==> src/rtl/divider_defs.sv <==
// -----------------------------------------------------------------------------
// divider_defs
// Shared constants for the restoring divider: operand widths, the number of
// restoring steps per division, the step-counter width and the FSM encoding.
// No ports; imported by restoring_divider and subtractor_9.
// -----------------------------------------------------------------------------
package divider_defs;

    localparam int DIV_NW    = 16;              // dividend / quotient width
    localparam int DIV_DW    = 8;               // divisor / remainder width
    localparam int DIV_STEPS = 16;              // one restoring step per quotient bit
    localparam int DIV_CNT_W = 4;               // wide enough to count DIV_STEPS steps
    localparam int DIV_SUB_W = DIV_DW + 1;      // trial subtraction width

    localparam logic [DIV_CNT_W-1:0] DIV_LAST_STEP = DIV_CNT_W'(DIV_STEPS - 1);

    typedef enum logic [1:0] {
        ST_IDLE = 2'd0,
        ST_RUN  = 2'd1,
        ST_DONE = 2'd2
    } state_t;

endpackage

==> src/rtl/full_adder.sv <==
// -----------------------------------------------------------------------------
// full_adder
// Single-bit full adder cell used to build ripple arithmetic.
// Ports:
//   a_i, b_i  : addend bits
//   cin_i     : carry in
//   sum_o     : sum bit
//   cout_o    : carry out
// -----------------------------------------------------------------------------
module full_adder (
    input  logic a_i,
    input  logic b_i,
    input  logic cin_i,
    output logic sum_o,
    output logic cout_o
);

    assign sum_o  = a_i ^ b_i ^ cin_i;
    assign cout_o = (a_i & b_i) | (a_i & cin_i) | (b_i & cin_i);

endmodule

==> src/rtl/subtractor_9.sv <==
// -----------------------------------------------------------------------------
// subtractor_9
// 9-bit ripple subtractor: diff = a - b, formed as a + ~b + 1 through a chain
// of full_adder cells. cout_o = 1 means no borrow, i.e. a >= b and the
// difference is non-negative.
// Ports:
//   a_i    : minuend (9 bits)
//   b_i    : subtrahend (9 bits)
//   diff_o : a - b modulo 2^9
//   cout_o : 1 when the difference is non-negative
// -----------------------------------------------------------------------------
module subtractor_9
    import divider_defs::*;
(
    input  logic [DIV_SUB_W-1:0] a_i,
    input  logic [DIV_SUB_W-1:0] b_i,
    output logic [DIV_SUB_W-1:0] diff_o,
    output logic                 cout_o
);

    logic [DIV_SUB_W:0] carry;

    // Carry-in of 1 completes the two's complement of b.
    assign carry[0] = 1'b1;

    for (genvar i = 0; i < DIV_SUB_W; i++) begin : g_ripple
        full_adder u_fa (
            .a_i    (a_i[i]),
            .b_i    (~b_i[i]),
            .cin_i  (carry[i]),
            .sum_o  (diff_o[i]),
            .cout_o (carry[i+1])
        );
    end

    assign cout_o = carry[DIV_SUB_W];

endmodule

==> src/rtl/restoring_divider.sv <==
// -----------------------------------------------------------------------------
// restoring_divider
// Multi-cycle unsigned 16/8 restoring divider. One quotient bit is resolved
// per clock over 16 RUN cycles; a zero divisor bypasses RUN and reports
// quotient all-ones, remainder = low byte of the dividend, dbz = 1.
// Ports:
//   clk       : clock, all state changes on the rising edge
//   rst_n     : synchronous active-low reset
//   start     : request pulse, only looked at while IDLE
//   dividend  : 16-bit unsigned numerator, captured on acceptance
//   divisor   : 8-bit unsigned denominator, captured on acceptance
//   busy      : high throughout RUN
//   done      : one-cycle strobe marking a fresh result
//   quotient  : 16-bit quotient, held between done strobes
//   remainder : 8-bit remainder, held between done strobes
//   dbz       : divide-by-zero flag of the last completed operation
// -----------------------------------------------------------------------------
module restoring_divider
    import divider_defs::*;
#(
    parameter int NW = DIV_NW,
    parameter int DW = DIV_DW
) (
    input  logic          clk,
    input  logic          rst_n,
    input  logic          start,
    input  logic [NW-1:0] dividend,
    input  logic [DW-1:0] divisor,
    output logic          busy,
    output logic          done,
    output logic [NW-1:0] quotient,
    output logic [DW-1:0] remainder,
    output logic          dbz
);

    state_t                 state_q, state_d;
    logic [DW:0]            r_q,     r_d;      // partial remainder
    logic [NW-1:0]          q_q,     q_d;      // dividend shifting out / quotient shifting in
    logic [DW-1:0]          d_q,     d_d;      // latched divisor
    logic [DIV_CNT_W-1:0]   cnt_q,   cnt_d;
    logic [NW-1:0]          quot_q,  quot_d;
    logic [DW-1:0]          rem_q,   rem_d;
    logic                   dbz_q,   dbz_d;

    logic [DW:0]            trial;
    logic [DW:0]            diff;
    logic                   sub_cout;
    logic                   nonneg;
    logic [DW:0]            r_step;
    logic [NW-1:0]          q_step;

    // ---- single restoring step ---------------------------------------------
    assign trial = {r_q[DW-1:0], q_q[NW-1]};

    subtractor_9 u_sub (
        .a_i    (trial),
        .b_i    ({1'b0, d_q}),
        .diff_o (diff),
        .cout_o (sub_cout)
    );

    // R stays below D after every step, so r_q[DW] is always 0 and the 9-bit
    // trial is exact. Should it ever be set, the true shifted value would be
    // at least 2^9 > D, so the step is non-negative regardless of the borrow.
    assign nonneg = sub_cout | r_q[DW];
    assign r_step = nonneg ? diff : trial;
    assign q_step = {q_q[NW-2:0], nonneg};

    // ---- next-state / datapath control -------------------------------------
    always_comb begin
        state_d = state_q;
        r_d     = r_q;
        q_d     = q_q;
        d_d     = d_q;
        cnt_d   = cnt_q;
        quot_d  = quot_q;
        rem_d   = rem_q;
        dbz_d   = dbz_q;

        unique case (state_q)
            ST_IDLE: begin
                if (start) begin
                    r_d   = '0;
                    q_d   = dividend;
                    d_d   = divisor;
                    cnt_d = '0;
                    if (divisor == '0) begin
                        state_d = ST_DONE;
                        quot_d  = '1;
                        rem_d   = dividend[DW-1:0];
                        dbz_d   = 1'b1;
                    end else begin
                        state_d = ST_RUN;
                    end
                end
            end

            ST_RUN: begin
                r_d   = r_step;
                q_d   = q_step;
                cnt_d = cnt_q + 1'b1;
                // Results are published on the same edge that enters DONE so
                // they are visible exactly while done is high.
                if (cnt_q == DIV_LAST_STEP) begin
                    state_d = ST_DONE;
                    quot_d  = q_step;
                    rem_d   = r_step[DW-1:0];
                    dbz_d   = 1'b0;
                end
            end

            ST_DONE: begin
                state_d = ST_IDLE;
            end

            default: begin
                state_d = ST_IDLE;
            end
        endcase
    end

    // ---- state registers ---------------------------------------------------
    always_ff @(posedge clk) begin
        if (!rst_n) begin
            state_q <= ST_IDLE;
            r_q     <= '0;
            q_q     <= '0;
            d_q     <= '0;
            cnt_q   <= '0;
            quot_q  <= '0;
            rem_q   <= '0;
            dbz_q   <= 1'b0;
        end else begin
            state_q <= state_d;
            r_q     <= r_d;
            q_q     <= q_d;
            d_q     <= d_d;
            cnt_q   <= cnt_d;
            quot_q  <= quot_d;
            rem_q   <= rem_d;
            dbz_q   <= dbz_d;
        end
    end

    assign busy      = (state_q == ST_RUN);
    assign done      = (state_q == ST_DONE);
    assign quotient  = quot_q;
    assign remainder = rem_q;
    assign dbz       = dbz_q;

endmodule

==> config.mk <==
export PLATFORM = ihp-sg13g2
export DESIGN_NAME = restoring_divider
export DESIGN_NICKNAME = d
export VERILOG_FILES = /design/src/rtl/divider_defs.sv /design/src/rtl/full_adder.sv /design/src/rtl/subtractor_9.sv /design/src/rtl/restoring_divider.sv
export SDC_FILE = /design/constraint.sdc
export NUM_CORES = 1
export LEC_CHECK = 0
export BUFFER_PORTS_ARGS = -buffer_cell sg13g2_buf_1
export CAP_MARGIN = 30
export CORE_MARGIN = 22
export CORE_UTILIZATION = 57
export DETAILED_ROUTE_END_ITERATION = 8
export PLACE_DENSITY = 0.81
export SKIP_LAST_GASP = 1
export SYNTH_ARGS = -nofsm -noshare
export SYNTH_HDL_FRONTEND = slang
export SYNTH_SLANG_ARGS = --single-unit
==> constraint.sdc <==
create_clock -name clk -period 1.85 [get_ports clk]
set_clock_uncertainty 0.1 [all_clocks]
set_input_delay 0.0925 -clock clk [delete_from_list [all_inputs] [get_ports clk]]
set_output_delay 0.0925 -clock clk [all_outputs]
set_load 0.02 [all_outputs]
==> results of run 1 <==
## worst max-delay path by stage
stage,end,slack [ns],cells after the start
2_1_floorplan,r_q[0],0.40,9
4_1_cts,remainder[4],0.11,8
3_5_place_dp,remainder[4],0.13,8
5_1_grt,remainder[7],0.02,8
6_report,remainder[7],0.12,8
3_3_place_gp,remainder[4],0.27,8
## worst reg2reg max path: stages, from the launching register on
cell      delay (ns)
dfrbpq_1        0.22
nand2b_2        0.15
a221oi_1        0.23
a221oi_1        0.18
nor3_1          0.29
mux2_1          0.25
a21oi_1         0.09
o21ai_1         0.07
inv_1           0.03
## cells in the final DEF (no fill, tap or decap), types with 25 or more instances in the layout
cell type      Yosys  layout
buf_1             23      91
nor2_1            40      40
tiehi              1      64
dfrbpq_1          64      64
a21oi_1           38      38
nand2_1           28      28
nand2b_1          26      26
dlygate4sd3_1      0      25
o21ai_1           63      63
nor3_1            38      38
## stage by stage
stage	power (mW)	area (sq um)	instances	setup slack, ns	hold WS, ns
floorplan	2.19	6630	463	0.400	0.0983
global placement	2.24	7100	530	0.275	0.172
detailed placement	2.25	7100	530	0.127	0.174
CTS	3.30	7900	572	0.112	0.0410
global route	3.39	7900	572	0.0234	0.0631
finish	3.28	7900	572	0.125	0.0537
## registers in the layout, summed over array words and instances (netlist names)
signal and cells:
state_q 2, d_q 8, cnt_q 4, quotient 16
dbz 1, r_q 9, remainder 8, q_q 16
## final cells by class
class                           count  area share, %
Clock buffer                       17           4.96
Sequential cell                    64           39.7
Tie cell                           64           5.88
Timing Repair Buffer              117           13.6
Inverter                           15           1.03
Multi-Input combinational cell    295           34.8
## logic make-up (layout without fill, tap and decap cells)
kind of cell              count (synthesis)  in the layout  synth area share (%)
DFF                                      64             64                  50.8
buffers and inverters                    40            149                  4.55
other                                     1             64                 0.118
xor gates and xnor gates                 10             10                  2.35
AOI/OAI and AO/OA                       119            119                  18.5
muxes                                     4              4                  1.18
and+or+nand+nor                         162            162                  22.5
## routing by layer
metal	global-route usage (%)	vias up	routed length, um
Metal1	-	1711	-
Metal2	21.0	1416	6540
Metal3	12.2	112	5230
Metal4	0	2	563
Metal5	0	-	18
## power groups by stage
stage,clock [mW],sequential (mW),combinational [mW]
after floorplan,0,1.98,0.210
after global placement,0,1.99,0.254
final,1.01,1.97,0.302
after detailed placement,0,1.99,0.262
after global routing,1.08,1.98,0.334
after CTS,1.03,1.97,0.296
## repair_timing
action / in CTS / in global routing
endpoints found under the setup margin: 0 / 4
endpoints found under the hold margin: 35 / 0
hold buffers: 25 / 0
resized for setup: 0 / 1
==> qor.yml, run 1 <==
drt:
  postRouteWirelength_mm: 12.4
  drt-wirelength-per-cell_um: 21.6
  drtIter0Drc: 233
  vias: 3241
  postRouteAntennaNets: 0
  dr.pass1.iters: 4
  vias_per_cell: 5.67
  drc: 0
power:
  power_density_nw_per_um2: 416
  seqPwrFrac_pct: 60.1
  ir_drop_uv: 3980
  switchingPower_mw: 0.564
  p_comb_share_pct: 9.2
  switching_share_pct: 17.2
  power_leakage_nw: 207
  p_clk_share_pct: 30.7
  p_int_mw: 2.72
worst_hold_path:
  holdPathEnd: "r_q[7]"
  min_path_cells: 4
  worstHoldPathType: "in2reg"
  min-delay-start: "start"
critical_path:
  path_cells: "nand2b_2, a221oi_1, a221oi_1, nor3_1, mux2_1, a21oi_1, o21ai_1, inv_1"
  r2r_start: "r_q[1]"
  r2r_end: "remainder[7]"
  crit_arrival_ns: 1.84
  crit_path_max_incr_delay_ns: 0.29
  critPathRequiredTime_ns: 1.96
  crit_slowest_cell: "nor3_1"
  crit_buf_inv: 1
  critPathMostFrequentCell: "a221oi_1"
  crit_path_start: "r_q[1]"
  ff2ff_path_depth: 8
  crit_path_end_kind: "flop"
  start_kind: "flop"
  crit_fanout: 6
  crit_type: "reg2reg"
  critical-path-top-delay-family: "compound AO/OA/AOI/OAI gates"
  reg2reg_slack_ns: 0.12
clock_network:
  numCtsBuffers: 17
  cts.path.max_buffers: 2
  clock_sinks: 64
  htreeDepth: 4
  root_buffer: "buf_4"
  tritoncts: "done"
  clk_latency_ns: 0.33
  clk_pin_slew_ns: 0.03
  cts_setup_buffers: 0
floorplan:
  die_w_um: 148
  dieArea_sq_um: 21900
  core_sq_um: 10600
  ios: 54
  tapCellCount: 0
  die_h_um: 148
  start_util_pct: 58.4
  rows: 27
synth:
  syn_inst: 400
  synth_flop_cell: "dfrbpq_1"
  yosys-top-cells-count: "dfrbpq_1, o21ai_1, nor2_1"
  yosysTopAreaCell: "dfrbpq_1"
  yosysUniqueCellTypes: 30
  ys_seq_area_share_pct: 50.8
  synth_most_common_cell: "dfrbpq_1"
  synth_area_sq_um: 6170
  ys_ff_latch: 64
  post-synth-top-area-fraction_pct: 50.8
  synth_warnings: 1
  syn_avg_cell_area_sq_um: 15.4
  yosys-top-cells-area: "dfrbpq_1, o21ai_1, a21oi_1, nor3_1, nor2_1"
finish:
  post-route-util_pct: 74.7
  nFillCells: 505
  multi_input_comb_area_sq_um: 2750
  num_antenna_cells: 0
  area_delta_synth_final_pct: 28.0
  regArea_sq_um: 3140
  nets: 601
  drive_gt1_share_pct: 4.20
grt:
  first_global_vias: 3260
  antenna_found_initial: 0
  grt_usage_pct: 8.05
  grt_pass1_wl_mm: 19.8
  grt_max_degree: 17
  gr-total-overflow: 0
timing:
  drv_slew: 0
  grt_setup_unrepaired: "no"
  setup_viol: 0
  tightest_slew_ns: 0.400
  post-route-period-util_pct: 93.3
  min_period_ns: 1.73
  max_slew_margin_pct: 84.1
  fin_setup_tns_ns: 0
  hold_viol_final: 0
  drv_fanout: 1
  fmax_mhz: 580
placed_design:
  hpwlAfterDp_mm: 9.50
  gp_routability_congestion: 0.507
  port_buffers: 53
flow_run:
  max_cap_violations: 0
run_status:
  violations: "max-fanout violations"
  status: "finished with violations"
Power figures use the tool's default switching activity.
==> run 2: changes to the inputs <==
--- a/config.mk
+++ b/config.mk
@@ -10,6 +10,7 @@
 export CORE_MARGIN = 22
 export CORE_UTILIZATION = 57
 export DETAILED_ROUTE_END_ITERATION = 8
+export MAX_ROUTING_LAYER = Metal4
 export PLACE_DENSITY = 0.81
 export SKIP_LAST_GASP = 1
 export SYNTH_ARGS = -nofsm -noshare
==> qor.yml, run 2 (synthesis results as in run 1) <==
critical_path:
  crit_path_start: "r_q[1]"
  cp-endpoint: "remainder[4]"
  ff2ff_path_depth: 8
  crit_type: "reg2reg"
  reg2reg_slack_ns: 0.17
  crit_fanout: 7
  r2r_end: "remainder[4]"
  start_kind: "flop"
  crit_arrival_ns: 1.76
  critPathRequiredTime_ns: 1.94
  crit_path_end_kind: "flop"
  r2r_start: "r_q[1]"
grt:
  antenna_found_initial: 0
  gr-total-overflow: 0
  grt_usage_pct: 11.2
  first_global_vias: 3265
  grt_pass1_wl_mm: 19.9
  grt_max_degree: 17
timing:
  tightest_slew_ns: 0.384
  drv_fanout: 1
  min_period_ns: 1.68
  fmax_mhz: 597
  drv_slew: 0
  setup_viol: 0
  max_slew_margin_pct: 84.7
  fin_setup_tns_ns: 0
  grt_setup_unrepaired: "no"
  post-route-period-util_pct: 90.6
  hold_viol_final: 0
floorplan:
  dieArea_sq_um: 21900
  tapCellCount: 0
  core_sq_um: 10600
  die_w_um: 148
  rows: 27
  ios: 54
  start_util_pct: 58.4
  die_h_um: 148
worst_hold_path:
  worstHoldPathType: "in2reg"
drt:
  drtIter0Drc: 253
  vias_per_cell: 5.67
  postRouteAntennaNets: 0
  drt-wirelength-per-cell_um: 21.6
  drc: 0
  postRouteWirelength_mm: 12.4
  vias: 3243
  dr.pass1.iters: 4
clock_network:
  cts.path.max_buffers: 2
  clk_latency_ns: 0.33
  root_buffer: "buf_4"
  clk_pin_slew_ns: 0.03
  htreeDepth: 4
  numCtsBuffers: 17
  tritoncts: "done"
  clock_sinks: 64
finish:
  most-common-layout-cells: "buf_1, dfrbpq_1, tiehi"
  layout_commonest_cell: "buf_1"
  nFillCells: 505
  area_delta_synth_final_pct: 28.0
  drive_gt1_share_pct: 4.20
  nets: 601
  num_antenna_cells: 0
power:
  p_int_mw: 2.72
  ir_drop_uv: 3970
  p_clk_share_pct: 30.7
  power_leakage_nw: 207
  power_density_nw_per_um2: 415
  seqPwrFrac_pct: 60.1
  switchingPower_mw: 0.562
  switching_share_pct: 17.1
  p_comb_share_pct: 9.2
  power_mw: 3.28
run_status:
  violations: "max-fanout violations"
  status: "finished with violations"
flow_run:
  max_cap_violations: 0
placed_design:
  gp_routability_congestion: 0.626
  hpwlAfterDp_mm: 9.50
  port_buffers: 53
## run 2: cell counts in the layout (fill, tap and decap cells not counted)
No cell type changed its count.
## run 2: metrics by stage
step / worst slack (ns) / hold WS (ns) / std cells / util [%] / cell area, sq um
after global placement: 0.275 / 0.172 / 530 / 67.1 / 7100
after detailed placement: 0.127 / 0.174 / 530 / 67.1 / 7100
final: 0.174 / 0.0692 / 572 / 74.7 / 7900
after CTS: 0.112 / 0.0410 / 572 / 74.7 / 7900
after global routing: 0.0233 / 0.0691 / 572 / 74.7 / 7900
after floorplan: 0.400 / 0.0983 / 463 / - / 6630
## run 2: repair_timing
item,in CTS,in global routing
endpoints found under the hold margin,35,0
resized for setup,0,1
hold buffers,25,0
setup endpoints to repair,0,4
setup buffers,0,0
## run 2: how the worst min path moves through the flow
stage          startpoint     end  slack, ns  cells past startpoint
3_5_place_dp   divisor[7]  d_q[7]       0.17                      3
4_1_cts             start  r_q[7]       0.04                      4
3_3_place_gp   divisor[0]  d_q[0]       0.17                      3
6_report            start  r_q[7]       0.07                      4
2_1_floorplan  divisor[0]  d_q[0]        0.1                      2
5_1_grt             start  d_q[7]       0.07                      4
## run 2: cell type report
class,instances,area (sq um),share of cell area (%)
clock buffers,17,392,4.96
inverters,15,81.6,1.03
multi-input cells,295,2750,34.8
flip-flops and latches,64,3140,39.7
tie cells,64,464,5.88
repair buffers,117,1080,13.6
## run 2: layer usage
metal   global-route usage, %  vias to the layer above  wire length, um
Metal1                      -                     1713                -
Metal2                   20.9                     1428             6630
Metal4                      0                        0              501
Metal5                      -                        -                0
Metal3                   12.3                      102             5240
## run 2: worst max-delay path, stage by stage, from the launching register on
cell and delay (ns):
dfrbpq_1 0.23, nand2b_2 0.15, a221oi_1 0.20, a221oi_1 0.16, nor4_2 0.21, or2_2 0.18
nor2_1 0.06, xnor2_1 0.12, o21ai_1 0.12
## run 2: power groups by stage
| stage | combinational (mW) | sequential (mW) | clock [mW] |
|---|---|---|---|
| final | 0.302 | 1.97 | 1.01 |
| after CTS | 0.296 | 1.97 | 1.03 |
| after global placement | 0.254 | 1.99 | 0 |
| after floorplan | 0.210 | 1.98 | 0 |
| after detailed placement | 0.262 | 1.99 | 0 |
| after global routing | 0.334 | 1.98 | 1.08 |
==> run 3: changes to the inputs <==
--- a/config.mk
+++ b/config.mk
@@ -5,13 +5,15 @@
 export SDC_FILE = /design/constraint.sdc
 export NUM_CORES = 1
 export LEC_CHECK = 0
+export ABC_AREA = 1
+export ABC_CLOCK_PERIOD_IN_PS = 1850
 export BUFFER_PORTS_ARGS = -buffer_cell sg13g2_buf_1
 export CAP_MARGIN = 30
 export CORE_MARGIN = 22
 export CORE_UTILIZATION = 57
 export DETAILED_ROUTE_END_ITERATION = 8
 export MAX_ROUTING_LAYER = Metal4
-export PLACE_DENSITY = 0.81
+export PLACE_DENSITY = 0.82
 export SKIP_LAST_GASP = 1
 export SYNTH_ARGS = -nofsm -noshare
 export SYNTH_HDL_FRONTEND = slang
==> qor.yml, run 3 <==
finish:
  multi_input_comb_area_sq_um: 2340
  num_antenna_cells: 0
  regArea_sq_um: 3140
  layout_commonest_cell: "buf_1"
  drive_gt1_share_pct: 5.35
  nets: 669
  area_delta_synth_final_pct: 41.4
  most-common-layout-cells: "buf_1, tiehi, dfrbpq_1"
  final_area_sq_um: 8280
  post-route-util_pct: 83.6
  nFillCells: 348
clock_network:
  clk_latency_ns: 0.34
  numCtsBuffers: 17
  tritoncts: "done"
  cts.path.max_buffers: 2
  clock_sinks: 64
  root_buffer: "buf_4"
  htreeDepth: 4
  clk_pin_slew_ns: 0.03
placed_design:
  gp_routability_congestion: 0.615
  hpwlAfterDp_mm: 9.50
  post_dp_cell_area_sq_um: 6940
  port_buffers: 53
synth:
  ys_seq_area_share_pct: 53.5
  synth_area_sq_um: 5860
  synth_warnings: 1
  synth_comb_area_leader: "simple AND/OR/NAND/NOR gates"
  synth_most_common_cell: "dfrbpq_1"
  syn_inst: 392
  yosys-top-cells-count: "dfrbpq_1, a21oi_1, nand2_1"
  synth_compound_area_share_pct: 15.6
  ys_ff_latch: 64
  yosysTopAreaCell: "dfrbpq_1"
  synth_mux_area_share_pct: 0
  syn_avg_cell_area_sq_um: 14.9
  post-synth-top-area-fraction_pct: 53.5
  synth_flop_cell: "dfrbpq_1"
  yosysUniqueCellTypes: 19
  yosys.area_share.simple_pct: 23.6
  yosys-top-cells-area: "dfrbpq_1, a21oi_1, o21ai_1, nand2_1, nor3_1"
  synth-xor-area-share_pct: 0.248
grt:
  grt_max_degree: 17
  grt_usage_pct: 13.1
  grt_pass1_wl_mm: 22.3
  gr-total-overflow: 0
  antenna_found_initial: 0
  first_global_vias: 3372
power:
  power_mw: 3.89
  power_leakage_nw: 163
  ir_drop_uv: 6100
  power_density_nw_per_um2: 469
timing:
  drv_fanout: 1
  grt_setup_unrepaired: "yes"
  hold_viol_final: 0
  whs_ns: 0.0265
  post-route-period-util_pct: 135
  tightest_slew_ns: 0.245
  drv_slew: 0
  setup_viol: 19
  fin_setup_tns_ns: -8.86
  max_slew_margin_pct: 90.2
  fin_ws_ns: -0.640
  fmax_mhz: 402
  min_period_ns: 2.49
critical_path:
  crit_type: "reg2reg"
  r2r_start: "q_q[15]"
  critPathMostFrequentCell: "buf_1"
  ff2ff_path_depth: 28
  critPathRequiredTime_ns: 1.96
  crit_slowest_cell: "dfrbpq_2"
  start_kind: "flop"
  crit_fanout: 3
  reg2reg_slack_ns: -0.64
  crit_path_max_incr_delay_ns: 0.21
  crit_arrival_ns: 2.60
  crit_path_end_kind: "flop"
  r2r_end: "r_q[2]"
drt:
  vias_per_cell: 5.80
  drt-wirelength-per-cell_um: 23.8
  postRouteAntennaNets: 0
  vias: 3793
  postRouteWirelength_mm: 15.6
  dr.pass1.iters: 4
  drtIter0Drc: 295
  drc: 0
floorplan:
  tapCellCount: 0
  die_w_um: 145
  die_h_um: 145
  start_util_pct: 59.1
  ios: 54
  dieArea_sq_um: 21100
  core_sq_um: 9910
  rows: 26
run_status:
  status: "finished with violations"
  violations: "max-fanout violations, negative setup slack"
worst_hold_path:
  min-delay-start: "rst_n"
  min_path_cells: 4
  holdPathEnd: "q_q[5]"
  worstHoldPathType: "in2reg"
flow_run:
  max_cap_violations: 0
-- run 3: cell count changes after synthesis, sizes merged, moves of 8 or more --
cell and change:
nand2b -27, nand2 +21, o21ai -20, inv +19, a21oi +16, nor2b +15
nand3 +14, nor3 -10, a21o -8
-- run 3: logic make-up after synthesis --
family | after synthesis
AND/OR/NAND/NOR | 168
buffers and inverters | 58
XOR/XNOR | 1
flip-flops | 64
other | 1
AO/OA/AOI/OAI | 100
-- run 3: repair_timing --
item | in CTS | in global routing
setup buffers | 41 | 21
gates resized for setup | 4 | 8
pin swaps | 13 | 11
endpoints found under the setup margin | 19 | 19
endpoints found under the hold margin | 31 | 0
hold buffers | 25 | 0
-- run 3: stage by stage --
stage / cells / worst slack (ns)
global placement: 544 / -0.118
finish: 654 / -0.640
detailed placement: 544 / -0.255
floorplan: 455 / -0.0211
global route: 654 / -0.849
CTS: 638 / -0.274
-- run 3: worst max path at each step --
stage,start,end,slack [ns]
floorplan,d_q[0],r_q[2],-0.02
global placement,d_q[0],r_q[6],-0.12
detailed placement,d_q[0],remainder[2],-0.25
CTS,q_q[15],remainder[2],-0.27
global route,q_q[15],r_q[2],-0.85
finish,q_q[15],r_q[2],-0.64
-- run 3: area by class of cell --
cell class / instances / share of cell area (%)
Sequential cell: 64 / 37.9
Multi-Input combinational cell: 269 / 28.2
Timing Repair Buffer: 192 / 20.0
Clock buffer: 31 / 5.96
Tie cell: 64 / 5.61
Inverter: 34 / 2.32
-- run 3: power breakdown --
part	switching, mW	internal, mW
clock network	0.414	0.736
registers	0.0523	2.03
logic	0.388	0.270
total	0.855	3.03
-- run 3: critical path: cells and delay by family, from the launching register on --
family                 cells  cell delay [ns]
buffers and inverters     20             1.40
AND/OR/NAND/NOR            7             0.58
flip-flops                 1             0.21
AO/OA/AOI/OAI              1             0.10
-- run 3: layer usage --
layer   global-route usage (%)  up-vias  routed length, um
Metal5                       -        -                  0
Metal4                   0.894        0               2000
Metal3                    11.6      306               5460
Metal2                    27.4     1683               8120
Metal1                       -     1804                  -
